==> config.mk <==
export PLATFORM = ihp-sg13g2
export DESIGN_NAME = noisy_source_flat
export DESIGN_NICKNAME = d
export VERILOG_FILES = /design/src/rtl/noisy_source_pkg.sv /design/src/rtl/noisy_source_if.sv /design/src/rtl/noisy_source_glitch_window.sv /design/src/rtl/noisy_source.sv /design/src/flat_wrapper.sv
export SDC_FILE = /design/constraint.sdc
export NUM_CORES = 1
export LEC_CHECK = 0
export ABC_AREA = 0
export ABC_CLOCK_PERIOD_IN_PS = 2900
export BUFFER_PORTS_ARGS = -buffer_cell sg13g2_buf_1
export CORE_MARGIN = 18
export CORE_UTILIZATION = 30
export DETAILED_ROUTE_END_ITERATION = 7
export RECOVER_POWER = 50
export SLEW_MARGIN = 0
export SYNTH_ARGS = -nofsm -noshare
export SYNTH_HDL_FRONTEND = slang
export SYNTH_HIERARCHICAL = 1
export SYNTH_SLANG_ARGS = --single-unit
==> constraint.sdc <==
create_clock -name clock -period 2.9 [get_ports clock]
set_input_delay 0.29 -clock clock [delete_from_list [all_inputs] [get_ports clock]]
set_output_delay 0.29 -clock clock [all_outputs]
set_load 0.02 [all_outputs]
==> src/rtl/noisy_source_pkg.sv <==
// Shared definitions for the noisy square-wave burst generator.
//   state_t    : FSM state encoding (IDLE, RUN, DONE)
//   W_DEFAULT  : default width of every timing/count configuration input
package noisy_source_pkg;

  localparam int W_DEFAULT = 8;

  typedef enum logic [1:0] {
    IDLE = 2'd0,
    RUN  = 2'd1,
    DONE = 2'd2
  } state_t;

endpackage

==> src/rtl/noisy_source_if.sv <==
// Control/status bundle of noisy_source.
//   start        : burst request, only looked at while the generator is idle
//   half_period  : cycles per half period (0 behaves as 1)
//   glitch_pos   : offset inside each half period where the glitch begins
//   glitch_len   : glitch width in cycles (0 = no glitch)
//   n_periods    : number of full periods in the burst
//   sig_out      : generated noisy square wave (flop output)
//   busy         : high while a burst is running
//   done         : one-cycle pulse at burst completion
//   state        : current FSM state, exported for observation
// Handshake: start is a level request with no ready; it is accepted on any
// rising edge where the generator is IDLE and start=1, and ignored otherwise
// (never queued). Completion is signalled by the single-cycle done pulse.
interface noisy_source_if #(
  parameter int W = noisy_source_pkg::W_DEFAULT
);
  import noisy_source_pkg::*;

  logic         start;
  logic [W-1:0] half_period;
  logic [W-1:0] glitch_pos;
  logic [W-1:0] glitch_len;
  logic [W-1:0] n_periods;
  logic         sig_out;
  logic         busy;
  logic         done;
  state_t       state;

  modport master (
    output start, half_period, glitch_pos, glitch_len, n_periods,
    input  sig_out, busy, done, state
  );

  modport slave (
    input  start, half_period, glitch_pos, glitch_len, n_periods,
    output sig_out, busy, done, state
  );

endinterface

==> src/rtl/noisy_source_glitch_window.sv <==
// Combinational glitch-window decode.
//   cnt        : position inside the current half period (0..hp-1)
//   glitch_pos : first glitched position
//   glitch_len : glitch width, 0 disables the glitch
//   hp         : effective half-period length (already forced >= 1)
//   active     : high when cnt lies inside the glitch window
module glitch_window #(
  parameter int W = noisy_source_pkg::W_DEFAULT
) (
  input  logic [W-1:0] cnt,
  input  logic [W-1:0] glitch_pos,
  input  logic [W-1:0] glitch_len,
  input  logic [W-1:0] hp,
  output logic         active
);

  // End of the window computed one bit wider so pos+len cannot wrap.
  logic [W:0] win_end;

  always_comb begin
    win_end = {1'b0, glitch_pos} + {1'b0, glitch_len};
    // cnt never reaches hp, so the window is naturally truncated at the
    // half-period boundary; a start position at or beyond hp never matches.
    active  = (glitch_len != '0) &&
              (glitch_pos < hp) &&
              (cnt >= glitch_pos) &&
              ({1'b0, cnt} < win_end);
  end

endmodule

==> src/rtl/noisy_source.sv <==
// Burst generator of a square wave with a programmable glitch in every
// half period.
//   clock : system clock, rising edge
//   reset : asynchronous active-low reset
//   bus   : control/status bundle (noisy_source_if.slave)
// A start seen in IDLE latches the configuration and runs 2*n_periods half
// periods of hp = max(half_period,1) cycles each; the level toggles at each
// half-period boundary and is inverted inside the glitch window.
module noisy_source
  import noisy_source_pkg::*;
#(
  parameter int W = W_DEFAULT
) (
  input  logic               clock,
  input  logic               reset,
  noisy_source_if.slave      bus
);

  localparam logic [W-1:0] ONE_W  = {{(W-1){1'b0}}, 1'b1};
  localparam logic [W:0]   ONE_W1 = {{W{1'b0}}, 1'b1};

  state_t       state_q, state_n;
  logic [W-1:0] cnt_q, cnt_n;
  logic [W:0]   half_q, half_n;
  logic         level_q, level_n;
  logic [W-1:0] hp_q, hp_n;
  logic [W-1:0] gpos_q, gpos_n;
  logic [W-1:0] glen_q, glen_n;
  logic [W-1:0] np_q, np_n;
  logic         sig_q, sig_n;
  logic [W:0]   last_half;
  logic         active_n;

  // Index of the final half period; W+1 bits so 2*n_periods cannot overflow.
  assign last_half = {np_q, 1'b0} - ONE_W1;

  always_ff @(posedge clock or negedge reset) begin
    if (!reset) begin
      state_q <= IDLE;
      cnt_q   <= '0;
      half_q  <= '0;
      level_q <= 1'b0;
      hp_q    <= '0;
      gpos_q  <= '0;
      glen_q  <= '0;
      np_q    <= '0;
      sig_q   <= 1'b0;
    end else begin
      state_q <= state_n;
      cnt_q   <= cnt_n;
      half_q  <= half_n;
      level_q <= level_n;
      hp_q    <= hp_n;
      gpos_q  <= gpos_n;
      glen_q  <= glen_n;
      np_q    <= np_n;
      sig_q   <= sig_n;
    end
  end

  always_comb begin
    state_n = state_q;
    cnt_n   = cnt_q;
    half_n  = half_q;
    level_n = level_q;
    hp_n    = hp_q;
    gpos_n  = gpos_q;
    glen_n  = glen_q;
    np_n    = np_q;

    case (state_q)
      IDLE: begin
        if (bus.start) begin
          hp_n    = (bus.half_period == '0) ? ONE_W : bus.half_period;
          gpos_n  = bus.glitch_pos;
          glen_n  = bus.glitch_len;
          np_n    = bus.n_periods;
          cnt_n   = '0;
          half_n  = '0;
          level_n = 1'b0;
          state_n = (bus.n_periods != '0) ? RUN : DONE;
        end
      end
      RUN: begin
        if (cnt_q == hp_q - ONE_W) begin
          cnt_n   = '0;
          level_n = ~level_q;
          half_n  = half_q + ONE_W1;
          if (half_q == last_half) begin
            state_n = DONE;
          end
        end else begin
          cnt_n = cnt_q + ONE_W;
        end
      end
      DONE: begin
        state_n = IDLE;
      end
      default: begin
        state_n = IDLE;
      end
    endcase
  end

  // The glitch decode looks at the upcoming counter/config so that sig_out
  // can be registered and still line up with the cycle holding that count.
  glitch_window #(.W(W)) u_glitch_window (
    .cnt        (cnt_n),
    .glitch_pos (gpos_n),
    .glitch_len (glen_n),
    .hp         (hp_n),
    .active     (active_n)
  );

  always_comb begin
    sig_n = (state_n == RUN) && (level_n ^ active_n);
  end

  assign bus.sig_out = sig_q;
  assign bus.busy    = (state_q == RUN);
  assign bus.done    = (state_q == DONE);
  assign bus.state   = state_q;

endmodule

==> src/flat_wrapper.sv <==
// flat-port wrapper written by rule: the top's interface ports become plain ports
module noisy_source_flat import noisy_source_pkg::*;
#(
  parameter int W = W_DEFAULT
)
  (clock, reset, bus_start, bus_half_period, bus_glitch_pos, bus_glitch_len, bus_n_periods, bus_sig_out, bus_busy, bus_done, bus_state);
  noisy_source_if #(.W(W)) bus_i ();
  input  logic clock;
  input  logic reset;
  input wire logic [$bits(bus_i.start)-1:0] bus_start;
  input wire logic [$bits(bus_i.half_period)-1:0] bus_half_period;
  input wire logic [$bits(bus_i.glitch_pos)-1:0] bus_glitch_pos;
  input wire logic [$bits(bus_i.glitch_len)-1:0] bus_glitch_len;
  input wire logic [$bits(bus_i.n_periods)-1:0] bus_n_periods;
  output wire logic [$bits(bus_i.sig_out)-1:0] bus_sig_out;
  output wire logic [$bits(bus_i.busy)-1:0] bus_busy;
  output wire logic [$bits(bus_i.done)-1:0] bus_done;
  output wire logic [$bits(bus_i.state)-1:0] bus_state;
  assign bus_i.start = bus_start;
  assign bus_i.half_period = bus_half_period;
  assign bus_i.glitch_pos = bus_glitch_pos;
  assign bus_i.glitch_len = bus_glitch_len;
  assign bus_i.n_periods = bus_n_periods;
  assign bus_sig_out = bus_i.sig_out;
  assign bus_busy = bus_i.busy;
  assign bus_done = bus_i.done;
  assign bus_state = bus_i.state;
  noisy_source #(.W(W)) u_core (.clock(clock), .reset(reset), .bus(bus_i));
endmodule
== Word-level counts from Yosys, hierarchy flattened ==
Index checks and enable logic that the tools add are counted.
Cells by class
  multiplexer cells: 21
  reduce and logical (&&, ||, !) cells: 11
  equality and inequality tests: 7
  bitwise operators: 2
  $lt $le $gt $ge: 3
  $add $sub $neg: 5
Operators by type and width (number)
  two-way mux 8 bit: 9
  two-way mux 9 bit: 2
  one-hot mux 9 bit (2 select lines): 1
  one-hot mux 8 bit (2 select lines): 1
  nonzero test 8 bit: 2
  adder 8 x 8 -> 9 bit: 1
  adder 9 x 1 -> 9 bit, second input constant: 1
  equality test 9 bit: 1
  < comparator 8 x 9 -> 1 bit: 1
  subtractor 9 x 1 -> 9 bit, second input constant: 1
  adder 8 x 1 -> 8 bit, second input constant: 1
  equality test 8 bit: 1
  >= comparator 8 bit: 1
  logical NOT 8 bit: 1
  < comparator 8 bit: 1
  two-way mux 2 bit: 4
  subtractor 8 x 1 -> 8 bit, second input constant: 1
  equality test 2 x 1 -> 1 bit, second input constant: 2
  logical AND 1 bit: 4
  one-hot mux 2 bit (2 select lines): 1
  AND reduction 3 bit: 1
  equality test 2 bit, second input constant: 1
  logical NOT 2 bit: 1
  two-way mux 1 bit: 2
  other kinds (7): 7
Word-level totals
  output and inout port bits: 5
  bits of input ports: 35
  register bits: 53

== Longest topological paths before layout ==
Gate-level depths: netlist of run 1.
  depth after elaboration: 10
  gate-level depth with buffers: 21
  mapped depth without buffers: 18

== Hierarchy ==
The synthesis of run 1 kept the hierarchy.
Modules (own cells, without submodules)
  noisy_source: area an instance 4964.1 um^2, seq. area each 2596.4 um^2, cells each 267, times used 1
  glitch_window: area an instance 1257.4 um^2, seq. area each 0.0 um^2, cells each 129, times used 1

== Least setup slack after synthesis of run 1 ==
Ideal clock, no wire load.
  kind: flip-flop to flip-flop
  start: register u_core.hp_q[2]
  end: register u_core.sig_q, in the netlist u_core/bus.sig_out
  cell stages (with the launch flop): 21
  setup time: 0.128 ns
  arrival time: 2.459 ns
  path slack: 0.314 ns
  data required time: 2.772 ns
  path through: dfrbpq_1 > or4_1 > nor3_2 > a21o_1 > a221oi_1 > a21o_1 > buf_2 > buf_2 > o21ai_1 > nand2b_1 > a21oi_1 > o21ai_1 > a21oi_1 > a221oi_1 > a21oi_1 > or4_2 > a221oi_1 > and2_1 > inv_1 > or3_1 > a22oi_1
Between the ends
  cells in the longest elaborated chain, start to end: 9
  elaborated cells on any way between the ends: 19
  those cells by class: add/sub: 1; order compare: 3; eq/ne: 2; mux: 8; bitwise: 1; reduce/logical: 4
Ends and longest elaborated chain
  start, declared: RTL line noisy_source.sv:26  | logic [W-1:0] hp_q, hp_n;
  start signal, assigned: RTL line noisy_source.sv:53  | hp_q <= hp_n;
  subtractor 8 x 1 -> 8 bit *: RTL line noisy_source.sv:85  | if (cnt_q == hp_q - ONE_W) begin
  equality test 8 bit *: RTL line noisy_source.sv:85
  two-way mux 8 bit *: RTL line noisy_source.sv:85
  one-hot mux 8 bit (2 select lines) *: RTL line noisy_source.sv:71  | case (state_q)
  via u_core.cnt_n[0]: RTL line noisy_source.sv:23  | logic [W-1:0] cnt_q, cnt_n;
  >= comparator 8 bit: RTL line noisy_source_glitch_window.sv:26  | (cnt >= glitch_pos) &&
  logical AND 1 bit: RTL line noisy_source_glitch_window.sv:25  | (glitch_pos < hp) &&
  logical AND 1 bit *: RTL line noisy_source_glitch_window.sv:26
  via u_core.active_n: RTL line noisy_source.sv:32  | logic active_n;
  XOR 1 bit *: RTL line noisy_source.sv:116  | sig_n = (state_n == RUN) && (level_n ^ active_n);
  logical AND 1 bit *: RTL line noisy_source.sv:116
  via u_core.sig_n: RTL line noisy_source.sv:30  | logic sig_q, sig_n;
  end signal, assigned: RTL line noisy_source.sv:57  | sig_q <= sig_n;
  end, declared: RTL line noisy_source.sv:30
The timed path passes the listed nets; every way through them passes the cells marked *.
A chain may end at the register's enable or synchronous reset.

== Worst setup path in the final report of run 1 ==
Same ends and word-level chain as after synthesis.

==> results, run 1 <==
- The flow ran to the end, and the final reports show no timing, DRC or antenna violations.
- Hold repair after CTS inserted 0 buffers.
- Across the VDD grid, the largest voltage drop is 4.36 mV.
- The overall global routing resource usage is 0.0499.
- The Yosys step of the flow raised 5 warnings.
- In the routed design, unresolved DRC markers number 0.
- The endpoint of the worst-slack reg-to-reg timing path is u_core/bus.sig_out.
- The longest clock path from root to sink contains 2 buffers.
- The number of placement rows is 37.
- The aggregate routed wire length is 11.7 mm.
- Of the post-synthesis cell area, the dominant cell type holds 0.417.
- The net switching power is 871 µW.
- The starting density of the core is 0.310.
- Clock latency on the worst-skew pair, taken at its later pin, is between 0.15 and 0.2 ns.
- The analysis attributes to cell leakage a power of between 800 and 900 nW.
- After global routing the overflow that remains totals 0.
- The most used flip-flop cell after synthesis is sg13g2_dfrbpq_1.
- The startpoint identified for the worst register-to-register timing path is u_core/hp_q[2].
- From left edge to right edge, the die measures 180 µm.
- The clock share of power is 0.143.
- The final design instance area without fill is 6850 µm².
- The ratio of final minimum period to clock period is 0.933.
- By area the synthesized netlist is led by sg13g2_dfrbpq_1 42%, sg13g2_mux2_1 9.0%, sg13g2_o21ai_1 5.0%.
- The number of cells on the worst reg-to-reg path is 19.
- The power per unit of standard cell area is 424 nW/µm².
- For this run, the register share of the synthesized area comes to 0.417.
- For the worst setup path, the data arrival time is 2.76 ns.
- The fraction of final layout cells sized beyond drive strength 1 is 0.0559.
- The area growth from synthesis to layout is 10.1%.
- The number of global-route vias before repair is approximately 3000.
- The internal reg-to-reg setup slack is between 0.15 and 0.2 ns.
- The critical path is of the reg2reg type.
- The post-layout net count is 499.
- The number of pins with negative max-slew slack in the final report is 0.
- For the final routed database, the setup TNS stands at 0 ns.
- The biggest area contributor in the post-synthesis netlist is sg13g2_dfrbpq_1.
- The time the final worst path needs with I/O delays and setup is about 2.7 ns.
- A synthesized cell averages 15.7 µm².
- The sequential cell fraction of total power is 0.487.
- The TritonCTS sink count is between 50 and 60.
- The layout has roughly 1300 filler cells.
- At the worst endpoint, the required time is around 3.0 ns.
- STA classifies the critical path startpoint as a flip-flop.
- Between clock sinks in the finished design, the worst skew comes to approximately 0.0063 ns.
- The net count after synthesis is roughly 430.
- In this run the tool buffered the top-level ports with 39 buffer cells.
- The detailed router finished its first iteration with a little under 200 violations.
- After detailed routing, the average wire length per cell comes to roughly 25 µm.
- Setup violations remaining at the end of the flow were counted as 0.
- The worst setup path is captured at a flip-flop.
- The synthesized area is about 6200 µm².
- The region available for standard cell placement spans about 20000 µm².
- The CTS tree is built.
- Entering global routing, the biggest net connects 9 pins.
- The floorplan step defined a die boundary enclosing between 30000 and 40000 µm².
- Leaving out fill and tap cells, the most frequent cell in the layout is sg13g2_buf_1.
- The worst-case headroom to the max-slew limit is 0.847.
- The global-route wire length before repair is 18.9 mm.
- Setup repair after global routing left no endpoint under its margin.
- The tree is rooted in a sg13g2_buf_8.
- Summed over all nets, the half-perimeter wirelength after detailed placement is approximately 9.3 mm.
- The area of placed instances is between 6000 and 7000 µm².
- The top-level port count is 40.
- The synthesized design contains 53 register bits.
- In this run the worst setup path begins at u_core/hp_q[2].
- The share of total power dissipated in combinational logic is 0.370.
- The number of antenna violations at the first check in global routing is 0.
- The biggest fanout along the worst timing path is 8.
- In this run the worst hold path is classified as in2reg.
- After clock tree synthesis, the clock-pin slew on the worst setup and hold paths is around 0.030 ns.
- In this run the remaining antenna-violating nets after routing total 0.
- The final route contains just under 3000 vias.
- The H-tree was split into 3 levels.
- The number of max-fanout violations in the final report came to 0.
- Derived from the worst setup path, the maximum achievable clock frequency is about 370 MHz.
- The design received a total of 0 well taps at floorplan.
- At the pin with the least slew margin, the transition time is approximately 0.38 ns.
- The number of iterations in the first detailed-routing pass is 4.
- The switching share of power is 0.300.
- The number of antenna diodes in the final layout is 0.
- Synthesis produced between 300 and 400 cells.
- The TritonCTS buffer count is 9.
- The number of hold violations in the final report is 0.
- The number of max-cap violations is 0.
- In the layout the commonest cells are 67 x sg13g2_buf_1, 49 x sg13g2_dfrbpq_1, 34 x sg13g2_o21ai_1.
- In this run the worst setup path terminates at u_core/bus.sig_out.
- Measured along the y axis, the die boundary spans approximately 180 µm.
- The number of unique standard cell types used by synthesis is 36.
- Routability-driven placement finished with a final weighted congestion of 0.471.
- The internal power is around 2 mW.
- Dividing the detail-routed via count by the number of cells gives 6.41.
==> power groups by stage <==
stage / registers [mW] / clock network [mW] / logic, mW
floorplan: 1.40 / 0 / 0.889
global placement: 1.41 / 0 / 1.04
detailed placement: 1.42 / 0 / 1.06
CTS: 1.41 / 0.426 / 1.07
global route: 1.44 / 0.455 / 1.21
finish: 1.41 / 0.416 / 1.08
==> cell usage after synthesis, types with 3 or more instances <==
| master | instances |
|---|---|
| sg13g2_buf_4 | 3 |
| sg13g2_xnor2_1 | 19 |
| sg13g2_o21ai_1 | 34 |
| sg13g2_or3_1 | 5 |
| sg13g2_dfrbpq_1 | 53 |
| sg13g2_nor2_1 | 31 |
| sg13g2_nor3_1 | 14 |
| sg13g2_nor2b_1 | 13 |
| sg13g2_a21oi_1 | 22 |
| sg13g2_and3_1 | 8 |
| sg13g2_and2_1 | 14 |
| sg13g2_buf_1 | 5 |
| sg13g2_nand2b_1 | 15 |
| sg13g2_nor4_1 | 9 |
| sg13g2_xor2_1 | 9 |
| sg13g2_nand3_1 | 11 |
| sg13g2_a21o_1 | 11 |
| sg13g2_a221oi_1 | 9 |
| sg13g2_a22oi_1 | 3 |
| sg13g2_nand4_1 | 9 |
| sg13g2_mux2_1 | 31 |
| sg13g2_inv_1 | 23 |
| sg13g2_nand2_1 | 25 |
==> layer usage <==
metal | share of wire | track usage | vias to the layer above | wire length, µm
Metal4 | 0.039 | 0.000823 | 0 | 462
Metal3 | 0.43 | 0.0748 | 91 | 4990
Metal2 | 0.53 | 0.131 | 1318 | 6260
Metal1 | - | - | 1573 | -
Metal5 | 0 | 0 | - | 0
==> state kept, by name, indices dropped and copies added (netlist names) <==
register and count:
u_core/half_q 9, u_core/cnt_q 8, u_core/glen_q 8, u_core/gpos_q 8, u_core/hp_q 8, u_core/np_q 8, u_core/bus.state 2, u_core/bus.sig_out 1
u_core/level_q 1
==> timing repair <==
item / 4_1_cts / 5_1_grt
resized for setup: 0 / 5
endpoints found under the setup margin: 0 / 1
setup buffers: 0 / 5
==> stage by stage <==
stage / util / worst slack [ns] / power (mW) / instances / hold slack (ns)
2_1_floorplan: - / 0.314 / 2.29 / 396 / 0.300
3_3_place_gp: 0.328 / 0.208 / 2.45 / 448 / 0.320
3_5_place_dp: 0.328 / 0.0931 / 2.48 / 448 / 0.328
4_1_cts: 0.339 / 0.0726 / 2.91 / 460 / 0.279
5_1_grt: 0.341 / 0.00631 / 3.10 / 465 / 0.300
6_report: 0.341 / 0.193 / 2.91 / 465 / 0.295
==> critical path, cell delays in order (launching register included) <==
cell             delay (ns)
sg13g2_dfrbpq_2        0.21
sg13g2_or4_1           0.25
sg13g2_buf_1           0.09
sg13g2_xnor2_1         0.11
sg13g2_nand2_1         0.06
sg13g2_nand2_2         0.06
sg13g2_a21o_2          0.17
sg13g2_o21ai_1         0.18
sg13g2_nand2b_1        0.13
sg13g2_a21oi_1         0.07
sg13g2_o21ai_1         0.13
sg13g2_nand3_1         0.11
sg13g2_a221oi_1        0.20
sg13g2_a21oi_1         0.10
sg13g2_or4_2           0.25
sg13g2_a221oi_1        0.09
sg13g2_and2_1          0.12
sg13g2_inv_1           0.04
sg13g2_or3_1           0.15
sg13g2_a22oi_1         0.06
==> how the worst min path moves through the flow <==
stage	start	depth (start not counted)	to
after floorplan	u_core/np_q[5]	2	u_core/np_q[5]
after global placement	u_core/np_q[7]	1	u_core/np_q[7]
after detailed placement	u_core/np_q[5]	2	u_core/np_q[5]
after CTS	bus_n_periods[5]	3	u_core/np_q[5]
after global routing	bus_n_periods[5]	3	u_core/np_q[5]
final	bus_n_periods[5]	3	u_core/np_q[5]
==> area by class of cell <==
type	count	area (µm²)	share of cell area
clock buffers	9	212	0.0310
clock inverters	3	16.3	0.00238
inverters	23	125	0.0183
multi-input cells	310	3400	0.497
flip-flops and latches	53	2600	0.380
repair buffers	67	486	0.0710
==> kinds of logic after synthesis <==
family,synth area share
AO/OA/AOI/OAI,0.135
buffers and inverters,0.0359
multiplexers,0.0968
XOR/XNOR,0.0653
flip-flops,0.417
AND/OR/NAND/NOR,0.250
(Power assumes the default switching activity.)
==> run 2, diff against run 1 <==
--- a/config.mk
+++ b/config.mk
@@ -10,6 +10,7 @@
 export BUFFER_PORTS_ARGS = -buffer_cell sg13g2_buf_1
 export CORE_MARGIN = 18
 export CORE_UTILIZATION = 30
+export CTS_BUF_LIST = sg13g2_buf_4
 export DETAILED_ROUTE_END_ITERATION = 7
 export RECOVER_POWER = 50
 export SLEW_MARGIN = 0
==> run 2 against run 1 <==
Net effect:
- non-clock buffer count rose by 3
- largest power group unchanged
- global-route usage did not move
- cell area down 0.85%
- combinational power is essentially flat
- clock-buffer cell count did not move
==> results, run 2 (synthesis gave the netlist of run 1 again) <==
- The flow ran to the end, and the final reports show no timing, DRC or antenna violations.
- The total negative slack for setup checks is 0 ns (unchanged).
- The number of DRC violations after detailed-routing iteration 0 came to 184 (-6.6%).
- The ratio of final minimum period to clock period is 0.935 (+0.00189).
- The height of the die is 180 µm (unchanged).
- The slew at the pin closest to its max-slew limit is 0.390 ns (+0.00750 ns).
- The worst-case headroom to the max-slew limit is 0.844 (-0.00299).
- The amount of wire on Metal3 after detailed routing is 5.01 mm (+0.32%).
- The leakage dissipation is 849 nW (-0.14%).
- The diode insertion count for antenna repair is 0 (unchanged).
- The clock insertion delay at the later pin of the skew report is 0.24 ns (+0.06 ns).
- The cell count after placement is 448 (unchanged).
- The die outline area is 32400 µm² (unchanged).
- The time the final worst path needs with I/O delays and setup is 2.71 ns (+0.00548 ns).
- The sequential cell fraction of total power is 0.506 (+0.019).
- The cell sitting at the root of the clock tree is a sg13g2_buf_4.
- The count of hold buffers inserted by post-cts repair is 0 (unchanged).
- The post-layout net count came to 502 (+0.60%).
- The setup-violating endpoint count in the final report came to 0 (unchanged).
- The buffer depth of the longest clock path is 2 (unchanged).
- The maximum clock frequency came to 369 MHz (-0.20%).
- Walking the worst path, the cells encountered are buf_2 > nor2_1 > mux2_2 > a21oi_1 > a221oi_1 > a21o_2 > o21ai_1 > nand2b_1 > a21oi_1 > o21ai_1 > nand3_1 > a221oi_1 > a21oi_1 > or4_2 > a221oi_1 > and2_1 > inv_1 > or3_1 > a22oi_1.
- The clock skew is 0.0112 ns (+0.00485 ns).
- The peak supply drop was 4.36 mV (about the same).
- The starting density of the core is 0.310 (unchanged).
- The cell type of the slowest stage on the worst timing path is sg13g2_or4_2.
- The fraction of final layout cells sized beyond drive strength 1 is 0.0577 (+0.00178).
- The total via count in the routed design is 2996 (+0.47%).
- The TritonCTS buffer count was 9 (unchanged).
- The final RePlAce weighted congestion was 0.471 (unchanged).
- The signal arrival time at the worst endpoint is 2.82 ns (+0.06 ns).
- The aggregate routed wire length is 11.8 mm (+0.85%).
- The final design instance area without fill was 6790 µm² (-0.85%).
- The largest incremental delay on the critical path is 0.25 ns (about the same).
- Setup repair after global routing left no endpoint under its margin.
- The placeable core region is 20100 µm² (unchanged).
- The via count normalized by instance count is 6.40 (-0.17%).
- The kind of cell with the highest combined delay along the critical path is compound AO/OA/AOI/OAI gates.
- STA classifies the critical path startpoint as a flip-flop.
- The top-level port count is 40 (unchanged).
- The number of well taps came to 0 (unchanged).
- The power per unit of standard cell area came to 409 nW/µm² (-3.6%).
- The combinational share of power came to 0.392 (+0.022).
- The most critical setup path has its startpoint at u_core/hp_q[1].
- The number of flip-flops under the largest register name is 9 (unchanged).
- The pin count of the biggest net entering global routing came to 9 (unchanged).
- The startpoint identified for the worst register-to-register timing path is u_core/hp_q[1].
- The endpoint class of the critical path is a flip-flop.
- The register with the highest flop count is u_core/half_q.
- TritonCTS built the clock tree.
- The class of the tightest hold or removal check is in2reg.
- The Metal2 wire length is 6.53 mm (+4.3%).
- The overall global routing resource usage is 0.0499 (unchanged).
- The number of hold violations in the final report is 0 (unchanged).
- The TritonCTS sink count is 53 (unchanged).
- The number of filler instances in the final layout is 1344 (+0.90%).
- The number of placement rows came to 37 (unchanged).
- The library cells used most frequently in the layout, excluding fill and tap cells, are 68 x sg13g2_buf_1, 50 x sg13g2_dfrbpq_1, 34 x sg13g2_o21ai_1.
- The internal power came to 1.92 mW (-5.6%).
- The count of unresolved DRC violations after routing came to 0 (unchanged).
- Leaving out fill and tap cells, the most frequent cell in the layout is sg13g2_buf_1.
- The number of standard cells in the layout, taps in and fillers out was 468 (+0.65%).
- The number of max-cap violations is 0 (unchanged).
- The switching share of power is 0.309 (+0.00909).
- The global-route wire length before repair is 19.0 mm (+0.34%).
- The post-layout utilization of the core is 0.338 (-0.00289).
- The clock input transition at the sequential cells of the worst setup and hold paths was 0.06 ns (+0.03 ns).
- The number of pins with negative max-slew slack in the final report came to 0 (unchanged).
- The number of iterations in the first detailed-routing pass was 4 (unchanged).
- The critical path in this run is classified as reg2reg.
- The power after layout is 2.78 mW (-4.4%).
- The number of global-route vias before repair is 2971 (+0.30%).
- The critical path required time is 3.01 ns (+0.06 ns).
- The half-perimeter wire length of the detailed placement result was 9.34 mm (unchanged).
- The number of antenna violations at the first check in global routing came to 0 (unchanged).
- The biggest fanout along the worst timing path is 6 (-2).
- Compared with the post-synthesis result, the final layout area differs by 9.13%.
- The Metal4 routed wirelength is 268 µm (-42%).
- The net switching power is 858 µW (-1.5%).
- The startpoint identified for the worst hold timing path is bus_n_periods[5].
- The clock share of power is 0.102 (-0.041).
- The area of placed instances was 6580 µm² (unchanged).
- The H-tree depth reported by CTS is 3 (unchanged).
- The buffering stage count on the worst path with inverters included is 2 (unchanged).
- The count of nets left with antenna violations after detail routing is 0 (unchanged).
- The width of the die is 180 µm (unchanged).
- The total congestion overflow after global routing is 0 (unchanged).
- The total of buffers placed on input and output ports is 39 (unchanged).
- The average routed wire per standard cell is 25.2 µm (+0.20%).
- The number of max-fanout violations in the final report is 0 (unchanged).
-- run 2: changes by cell type in the layout (fill, tap and decap cells not counted), sizes merged --
cell	before	now
buf	76	79
-- run 2: cell type report --
cell class                      instances  area [µm²]  share of cell area
Inverter                               23         125              0.0184
Sequential cell                        53        2600               0.383
Clock buffer                            9         131              0.0192
Clock inverter                          3        16.3             0.00241
Multi-Input combinational cell        310        3400               0.501
Timing Repair Buffer                   70         512              0.0754
-- run 2: power by group through the flow --
stage	clock (mW)	combinational (mW)	sequential [mW]
2_1_floorplan	0	0.889	1.40
3_3_place_gp	0	1.04	1.41
3_5_place_dp	0	1.06	1.42
4_1_cts	0.291	1.07	1.41
5_1_grt	0.319	1.22	1.43
6_report	0.283	1.09	1.41
-- run 2: path summary, 6_finish.rpt --
check | end | slack (ns) | depth (start not counted)
setup / recovery | u_core/bus.sig_out | 0.19 | 19
hold / removal | u_core/np_q[5] | 0.23 | 3
setup reg to reg | u_core/bus.sig_out | 0.19 | 19
hold reg to reg | u_core/np_q[7] | 0.34 | 1
max in group asynchronous | u_core/np_q[2] | 1.97 | 3
min in group asynchronous | u_core/hp_q[4] | 0.37 | 1
-- run 2: metal layers --
metal	vias to the layer above	global-route usage	share of wire
Metal4	2	0.000823	0.023
Metal3	67	0.0747	0.42
Metal2	1353	0.131	0.55
Metal5	-	0	0.00076
Metal1	1574	-	-
-- run 2: repair_timing --
item,CTS,global route
setup buffers,0,8
resized for setup,0,4
endpoints found under the setup margin,0,1
-- run 2: tightest hold or removal path, delay by kind of cell --
kind	cells	cell delay, ns
and+or+nand+nor	1	0.04
buffers and inverters	1	0.06
AOI/OAI and AO/OA	1	0.04
-- run 2: through the flow --
step | setup WS, ns | hold slack [ns]
finish | 0.188 | 0.232
global route | 0.00733 | 0.229
CTS | 0.0578 | 0.217
detailed placement | 0.0931 | 0.328
global placement | 0.208 | 0.320
floorplan | 0.314 | 0.300
==> run 3, diff against run 2 <==
==> constraint.sdc (replaced) <==
create_clock -name clock -period 2.9 [get_ports clock]
set_input_delay 0.58 -clock clock [delete_from_list [all_inputs] [get_ports clock]]
set_output_delay 0.58 -clock clock [all_outputs]
set_load 0.02 [all_outputs]
==> run 3 against run 2 <==
Net effect:
- clock-buffer cell count is the same
- critical path depth is the same
- clock skew shrank 0.0032 ns
- via count grew 0.30%
- first-iteration DRC count grew 7.1%
==> results, run 3 (synthesis gave the netlist of run 1 again) <==
- The clock insertion delay at the later pin of the skew report is 0.24 ns (about the same).
- The clock input transition at the sequential cells of the worst setup and hold paths is 0.05 ns (about the same).
- The setup-violating endpoint count in the final report is 0 (unchanged).
- The die outline area is 32400 µm² (unchanged).
- The final-layout worst hold slack came to 0.336 ns (+0.104 ns).
- The fraction of final layout cells sized beyond drive strength 1 is 0.0664 (+0.00870).
- The area occupied by multi-input gates was 3410 µm² (+0.21%).
- The total congestion overflow after global routing is 0 (unchanged).
- The critical path in this run is classified as reg2reg.
- The biggest fanout along the worst timing path is 6 (unchanged).
- The final RePlAce weighted congestion is 0.470 (-0.28%).
- The average routed wire per standard cell is 25.2 µm (-0.34%).
- The slew at the pin closest to its max-slew limit is 0.443 ns (+0.0527 ns).
- The number of DRC violations after detailed-routing iteration 0 came to 197 (+7.1%).
- The number of max-cap violations came to 0 (unchanged).
- The smallest setup slack after layout is 0.153 ns (-0.0346 ns).
- The post-layout net count is 516 (+2.8%).
- The leakage dissipation came to 842 nW (-0.83%).
- The peak supply drop is 6.29 mV (+44%).
- The master cell of the clock root buffer is sg13g2_buf_4.
- The number of iterations in the first detailed-routing pass came to 5 (+1).
- The worst setup path is launched from a flip-flop.
- The placeable core region was 20100 µm² (unchanged).
- The top-level port count is 40 (unchanged).
- The number of hold violations in the final report is 0 (unchanged).
- The most common cell after layout, fill and taps aside is sg13g2_buf_1.
- The number of flip-flops under the largest register name was 9 (unchanged).
- The total of buffers placed on input and output ports is 39 (unchanged).
- The run finished with clean final reports.
- The buffer depth of the longest clock path is 2 (unchanged).
- The H-tree depth reported by CTS came to 3 (unchanged).
- The via count normalized by instance count is 6.23 (-2.6%).
- The half-perimeter wire length of the detailed placement result is 9.61 mm (+2.9%).
- The power after layout is 2.85 mW (+2.5%).
- The TritonCTS sink count is 53 (unchanged).
- The worst hold path belongs to the class reg2reg.
- The diode insertion count for antenna repair was 0 (unchanged).
- The clock skew is 0.00800 ns (-0.00315 ns).
- The count of hold buffers inserted by post-cts repair came to 0 (unchanged).
- The amount of wire on Metal3 after detailed routing is 4.94 mm (-1.2%).
- The total via count in the routed design came to 3005 (+0.30%).
- The signal arrival time at the worst endpoint is 2.86 ns (+0.04 ns).
- The height of the die is 180 µm (unchanged).
- The power per unit of standard cell area is 411 nW/µm² (+0.45%).
- The starting density of the core is 0.310 (unchanged).
- The total negative slack for setup checks is 0 ns (unchanged).
- The number of well taps is 0 (unchanged).
- u_core/half_q holds more flip-flops than any other register.
- The CTS tree is built.
- The count of unresolved DRC violations after routing is 0 (unchanged).
- The width of the die was 180 µm (unchanged).
- The post-layout utilization of the core came to 0.345 (+0.00696).
- The number of filler instances in the final layout came to 1333 (-0.82%).
- The worst-case headroom to the max-slew limit is 0.823 (-0.0210).
- The maximum clock frequency was 364 MHz (-1.3%).
- The Metal4 routed wirelength is 471 µm (+76%).
- The aggregate routed wire length is 12.1 mm (+2.6%).
- The sequential cell area in the final layout is 2610 µm² (+0.14%).
- The ratio of final minimum period to clock period is 0.947 (+0.0119).
- The critical path required time came to 3.01 ns (about the same).
- The overall global routing resource usage was 0.0505 (+0.000597).
- The number of placement rows came to 37 (unchanged).
- The library cells used most frequently in the layout, excluding fill and tap cells, are 81 x sg13g2_buf_1, 48 x sg13g2_dfrbpq_1, 34 x sg13g2_o21ai_1.
- The number of antenna violations at the first check in global routing was 0 (unchanged).
- The area added between synthesis and finish is 11.4%.
- The number of global-route vias before repair is 3012 (+1.4%).
- The global-route wire length before repair came to 19.2 mm (+1.3%).
- The endpoint class of the critical path is a flip-flop.
- The worst slack at placement is -0.0106 ns (-0.104 ns).
- The number of max-fanout violations in the final report is 0 (unchanged).
- The pin count of the biggest net entering global routing was 9 (unchanged).
- The number of pins with negative max-slew slack in the final report was 0 (unchanged).
- The TritonCTS buffer count is 9 (unchanged).
- The Metal2 wire length was 6.70 mm (+2.7%).
- The time the final worst path needs with I/O delays and setup is 2.75 ns (+0.0346 ns).
- The count of nets left with antenna violations after detail routing came to 0 (unchanged).
## run 3: changes by cell type in the layout (fill, tap and decap cells not counted)
cell             change
sg13g2_buf_8         +1
sg13g2_dfrbpq_1      -2
sg13g2_a21oi_2       +1
sg13g2_a21oi_1       -1
sg13g2_buf_4         +2
sg13g2_buf_1        +13
sg13g2_a21o_2        +1
sg13g2_a21o_1        -1
sg13g2_dfrbpq_2      +2
sg13g2_buf_2         -2
## run 3: layer usage
metal,part of all wire,track usage,up-vias
Metal1,-,-,1608
Metal2,0.55,0.132,1311
Metal5,0.00033,0,-
Metal3,0.41,0.0754,82
Metal4,0.039,0.00123,4
## run 3: power by group
| part | total, mW | internal (mW) | switching, mW |
|---|---|---|---|
| Combinational | 1.15 | 0.544 | 0.610 |
| Sequential | 1.41 | 1.30 | 0.111 |
| Clock | 0.287 | 0.118 | 0.169 |
## run 3: timing repair
| item | in CTS | in global routing |
|---|---|---|
| resized for setup | 0 | 8 |
| setup buffers | 0 | 14 |
| setup endpoints to repair | 0 | 1 |
## run 3: layout make-up
| class | count | area share |
|---|---|---|
| Inverter | 23 | 0.0181 |
| Multi-Input combinational cell | 310 | 0.492 |
| Clock buffer | 9 | 0.0189 |
| Clock inverter | 3 | 0.00236 |
| Timing Repair Buffer | 84 | 0.0924 |
| Sequential cell | 53 | 0.376 |
## run 3: through the flow
step	instances	instance area [µm²]
after global placement	456	6650
after floorplan	396	6220
after global routing	482	6930
final	482	6930
after detailed placement	456	6650
after CTS	468	6800
## run 3: final timing paths
kind	end	cells after the start	start	slack, ns
max	u_core/bus.sig_out	19	u_core/hp_q[0]	0.15
min	u_core/np_q[5]	2	u_core/np_q[5]	0.34
max reg2reg	u_core/bus.sig_out	19	u_core/hp_q[0]	0.15
min reg2reg	u_core/np_q[5]	2	u_core/np_q[5]	0.34
max in group asynchronous	u_core/bus.state[1]	4	reset	1.58
min in group asynchronous	u_core/cnt_q[0]	1	reset	0.55
## run 3: critical path, cell delays in order (launching register included)
cell	delay, ns
sg13g2_dfrbpq_2	0.21
sg13g2_or4_1	0.23
sg13g2_nor3_2	0.12
sg13g2_o21ai_1	0.08
sg13g2_a221oi_1	0.21
sg13g2_a21o_2	0.18
sg13g2_o21ai_1	0.12
sg13g2_buf_1	0.11
sg13g2_buf_1	0.07
sg13g2_or3_1	0.15
sg13g2_a221oi_1	0.19
sg13g2_o21ai_1	0.09
sg13g2_a21o_1	0.13
sg13g2_nand3_1	0.05
sg13g2_a221oi_1	0.12
sg13g2_a221oi_1	0.18
sg13g2_and2_1	0.12
sg13g2_inv_1	0.04
sg13g2_or3_1	0.15
sg13g2_a22oi_1	0.06
